<file path="config.mk">
export PLATFORM = asap7
export DESIGN_NAME = gd_frame_sync
export DESIGN_NICKNAME = d
export VERILOG_FILES = /design/src/rtl/gd_frame_sync.sv
export SDC_FILE = /design/constraint.sdc
export NUM_CORES = 2
export LEC_CHECK = 0
export ABC_AREA = 0
export BUFFER_PORTS_ARGS = -buffer_cell BUFx2_ASAP7_75t_R
export CELL_PAD_IN_SITES_DETAIL_PLACEMENT = 2
export CELL_PAD_IN_SITES_GLOBAL_PLACEMENT = 2
export CORE_ASPECT_RATIO = 0.9
export CORE_UTILIZATION = 42
export CORNER = BC
export CTS_BUF_LIST = BUFx8_ASAP7_75t_R
export DETAILED_ROUTE_END_ITERATION = 8
export PLACE_DENSITY = 0.82
export SLEW_MARGIN = 20
export SYNTH_ARGS = -nofsm -noshare
export SYNTH_HDL_FRONTEND = slang
export SYNTH_SLANG_ARGS = --single-unit
export TNS_END_PERCENT = 100
</file>
<file path="constraint.sdc">
# times in ps, capacitances in fF
create_clock -name clk_i -period 280 [get_ports clk_i]
set_clock_uncertainty 5 [all_clocks]
set_input_delay 42 -clock clk_i [delete_from_list [all_inputs] [get_ports clk_i]]
set_output_delay 42 -clock clk_i [all_outputs]
set_load 3 [all_outputs]
</file>
<file path="src/rtl/gd_frame_sync.sv">
// Frame-synchronous ping-pong buffer for game data.
//
// The game logic fills a back buffer one word at a time. The filled frame is
// copied to the front buffer only on the first clock of vertical blanking.
// Because of this, the draw pipeline never shows a half-updated frame.
module gd_frame_sync #(
  parameter int WORDS     = 32,
  parameter int WORD_W    = 24,
  parameter int PIX_WIDTH = 12,
  parameter int V_DISP    = 1024
) (
  input  logic                    clk_i,
  input  logic                    rst_n_i,
  input  logic                    pix_de_i,
  input  logic [PIX_WIDTH-1:0]    pix_y_i,
  input  logic                    wr_valid_i,
  input  logic [WORD_W-1:0]       wr_data_i,
  input  logic                    wr_last_i,
  output logic                    wr_ready_o,
  output logic [WORDS*WORD_W-1:0] front_data_o,
  output logic                    swap_o,
  output logic                    late_o,
  output logic                    err_len_o,
  output logic [15:0]             frame_cnt_o
);

  localparam int                   PTR_W     = $clog2(WORDS);
  localparam int                   FW        = WORDS * WORD_W;
  localparam logic [PTR_W-1:0]     LAST_PTR  = PTR_W'(WORDS - 1);
  localparam logic [PIX_WIDTH-1:0] LAST_LINE = PIX_WIDTH'(V_DISP - 1);

  // FILL: accepting words. PENDING: frame complete, waiting for vblank.
  typedef enum logic {
    ST_FILL    = 1'b0,
    ST_PENDING = 1'b1
  } state_t;

  state_t           state_q, state_d;
  logic [PTR_W-1:0] wptr_q, wptr_d;
  logic [FW-1:0]    back_q, back_d;
  logic [FW-1:0]    front_q, front_d;
  logic [15:0]      cnt_q, cnt_d;
  logic             ready_q, ready_d;
  logic             swap_q, swap_d;
  logic             late_q, late_d;
  logic             err_q, err_d;
  logic             de_q;

  logic vblank_start;
  logic xfer;
  logic at_end;
  logic terminal;

  // Vblank begins on the falling edge of DE after the last visible line.
  assign vblank_start = de_q && !pix_de_i && (pix_y_i == LAST_LINE);
  assign xfer         = wr_valid_i && ready_q && (state_q == ST_FILL);
  assign at_end       = (wptr_q == LAST_PTR);
  assign terminal     = wr_last_i || at_end;

  // Next-state logic: fill the back buffer, then publish it at vblank.
  always_comb begin
    state_d = state_q;
    wptr_d  = wptr_q;
    back_d  = back_q;
    front_d = front_q;
    cnt_d   = cnt_q;
    swap_d  = 1'b0;
    late_d  = 1'b0;
    err_d   = 1'b0;
    case (state_q)
      ST_FILL: begin
        if (xfer) begin
          back_d[int'(wptr_q)*WORD_W +: WORD_W] = wr_data_i;
          if (terminal) begin
            // wptr holds here until the swap resets it to zero.
            state_d = ST_PENDING;
            err_d   = wr_last_i ^ at_end;
          end else begin
            wptr_d = wptr_q + 1'b1;
          end
        end
        // A partial frame missed this vblank. A word that completes the frame
        // in the vblank cycle itself does not count as late.
        if (vblank_start && (wptr_q != '0) && !(xfer && terminal)) begin
          late_d = 1'b1;
        end
      end
      ST_PENDING: begin
        if (vblank_start) begin
          front_d = back_q;
          swap_d  = 1'b1;
          cnt_d   = cnt_q + 16'd1;
          wptr_d  = '0;
          state_d = ST_FILL;
        end
      end
    endcase
    ready_d = (state_d == ST_FILL);
  end

  // State and datapath registers. All of them clear at once on reset.
  always_ff @(posedge clk_i or negedge rst_n_i) begin
    if (!rst_n_i) begin
      state_q <= ST_FILL;
      wptr_q  <= '0;
      back_q  <= '0;
      front_q <= '0;
      cnt_q   <= '0;
      ready_q <= 1'b0;
      swap_q  <= 1'b0;
      late_q  <= 1'b0;
      err_q   <= 1'b0;
      de_q    <= 1'b0;
    end else begin
      state_q <= state_d;
      wptr_q  <= wptr_d;
      back_q  <= back_d;
      front_q <= front_d;
      cnt_q   <= cnt_d;
      ready_q <= ready_d;
      swap_q  <= swap_d;
      late_q  <= late_d;
      err_q   <= err_d;
      de_q    <= pix_de_i;
    end
  end

  assign wr_ready_o   = ready_q;
  assign front_data_o = front_q;
  assign swap_o       = swap_q;
  assign late_o       = late_q;
  assign err_len_o    = err_q;
  assign frame_cnt_o  = cnt_q;

endmodule

</file>
==> impl_results.md <==
* Hold path start: wr_data_i[9]
* CP max FO at 72
* Gpl congestion at 0.5962
* Routed Antenna Nets at 0
* DIE WIDTH at 53.12 µm
* Wl on M2 at 11.37 mm
* Lkg Pwr at 652.8 nW
* CTS buffer count at 179
* M3 wire length at 15.63 mm
* M4 WL at 3.969 mm
* Pre-CTS WS at -0.01427 ps
* Failing checks: negative setup slack
* Critical Path AT at 354 ps
* Vias at 71.35k
* Fillers at 15.24k
* RR Endpoint: front_data_o[201]
* DIE HEIGHT at 48.00 µm
* Num rows at 170
* Peak VDD IR at 0.004833 V
* HP Class: in -> reg
* CTS root buffer: BUFx8
* Slew headroom at 37.78%
* Final worst-path cycle share at 102.8%
* Die area at 2550 µm²
* Core box area at 2345 µm²
* Clock-pin slew on the worst setup and hold paths at 13 ps
* Drc violations at 0
* Gr usage total at 14.73%
* DRT iter0 DRCs at 1858
* Status: complete, but fails checks
* Synth warn at 1
* Synth Instances at 6308
* Most frequent cells in the layout: 1563 x DFFASRHQNx1, 1563 x TIEHIx1, 1052 x OA21x2, 1032 x NAND2x1, 962 x INVx1
* Antenna diodes at 0
* Num ports at 829
* Placed wire-length estimate at 23.36 mm
* Worst-margin pin slew at 199.1 ps
* Final wirelength at 32.12 mm
* Total Nets Final at 8984
* DR WL/cell at 3.352 µm
* Hold Worst Slack at 17.79 ps
* Synthesized flop and latch total at 1563
* First-pass GRT wire length at 45.16 mm
* Drt pass-1 iters at 4
* TritonCTS sink count at 1563
* Worst R2R Setup Slack at -8 ps
* # H-tree levels at 4
* Fin crit period at 287.8 ps
* Yosys cell types at 41
* Crit path kind: reg -> reg
* Worst Setup Start Kind: register
* Fin Setup TNS at -38.05 ps
* Vias per cell at 7.447
* Final Power at 13.32 mW
* Syn Area/Cell at 0.1566 µm²
* Crit. End Element: register
* Placed cell areas at 1136 µm²
* Worst Slack Setup Final at -7.824 ps
* Path depth of the worst reg2reg path at 10
* Worst r2r src: de_q
* IO Port Bufs at 828
* Share of cells above drive strength 1 at 30.43%
* Hold EP: back_q[9]
* Final Core Density at 50.69%
* Slew Limit Fails at 0
* PD cells at 11210 nW/µm²
* TritonCTS clock tree: done
* Mapped cell area at 987.6 µm²
* Seq/Total Area, Yosys at 59.99%
* Syn-to-layout area delta at 20.34%
* Pin count of the biggest net entering global routing at 87
* Fin cells at 9580
* GRT Residual Overflow at 0
* Post-route cell area at 1189 µm²
* Clock Path Buffers at 3
* Number of global-route vias before repair at 65.38k
* Worst skew pair latency at 89 ps
* Initial core utilization at 42.12%
* WHS Path Cells at 6
* F_max at 3474 MHz
* Final setup violation count at 8
* Dpl cells at 9145
* Final Hold Vio Count at 0
* Max_cap viols at 0
* Critical Path RT at 346 ps
[cell type report]
class	instances	area, µm²	area share (%)
Multi-Input combinational cell	3473	325.2	27.36
Timing Repair Buffer	1272	105.9	8.912
Inverter	891	39.16	3.295
Tie cell	1563	68.37	5.752
Clock inverter	92	4.972	0.4183
Clock buffer	214	37.44	3.150
Sequential cell	1563	592.5	49.85
Tap cell	512	14.93	1.256
[cell families after synthesis]
logic type / synth area share, %
and+or+nand+nor: 15.96
AOI/OAI and AO/OA: 16.55
adders and majority gates: 0.01329
buffers and inverters: 7.126
DFF: 59.99
xor gates and xnor gates: 0.3572
other: 0.004429
[Yosys cell counts (all sizes together)]
library cell,n,share of area [%]
DFFASRHQN,1563,60
OA21,1052,11
NAND2,1036,9.2
INV,891,4.0
AO21,532,4.7
NOR2,453,4.0
BUF,380,3.2
AND2,138,1.2
AND3,106,0.94
AO22,32,0.43
AO32,27,0.32
OR3,22,0.20
XNOR2,19,0.31
OR2,15,0.13
AND4,7,0.074
AO221,7,0.10
OR5,6,0.071
AOI21,5,0.059
OR4,4,0.041
XOR2,3,0.049
AND5,2,0.024
OAI21,2,0.024
MAJ,1,0.013
NAND3,1,0.030
NOR3,1,0.016
OA211,1,0.012
OAI22,1,0.015
TIEHI,1,0.0044
[critical path, stage by stage, from the launching register on]
cell         delay (ps)
DFFASRHQNx1          45
INVx1                10
AND5x2               25
NAND3x2              16
INVx6                10
BUFx6f               21
BUFx12f              17
BUFx6f               13
BUFx24               20
NAND2x1              22
OA21x2               18
[timing repair]
action,in CTS,in global routing
resized for setup,2,8
setup buffers,0,11
hold buffers,118,0
hold endpoints to repair,257,0
pin swaps,0,2
setup endpoints to repair,8,87
[state kept, by name, indices dropped and copies added (netlist names)]
signal,cells
back_q,768
de_q,1
err_len_o,1
frame_cnt_o,16
front_data_o,768
late_o,1
state_q,1
swap_o,1
wptr_q,5
wr_ready_o,1
[metal layers]
layer / global-route usage (%) / share of wire (%)
M2: 34.30 / 35
M3: 29.81 / 49
M4: 5.251 / 12
M5: 3.291 / 3.5
M6: 0 / 0.040
M7: 0 / 0
[power breakdown]
| part | internal, mW | switching (mW) |
|---|---|---|
| registers | 5.87 | 0.102 |
| clock network | 3.52 | 3.09 |
| logic | 0.215 | 0.530 |
| total | 9.60 | 3.72 |
[worst max-delay path by stage]
stage,start,to,slack [ps]
after floorplan,state_q,back_q[204],46
after global placement,pix_y_i[4],front_data_o[103],3
after detailed placement,wptr_q[1],back_q[161],-0.01
after CTS,wptr_q[1],back_q[162],0.3
after global routing,de_q,front_data_o[591],-0.09
final,de_q,front_data_o[201],-8
No activity file was read; power rests on OpenSTA's default activity.
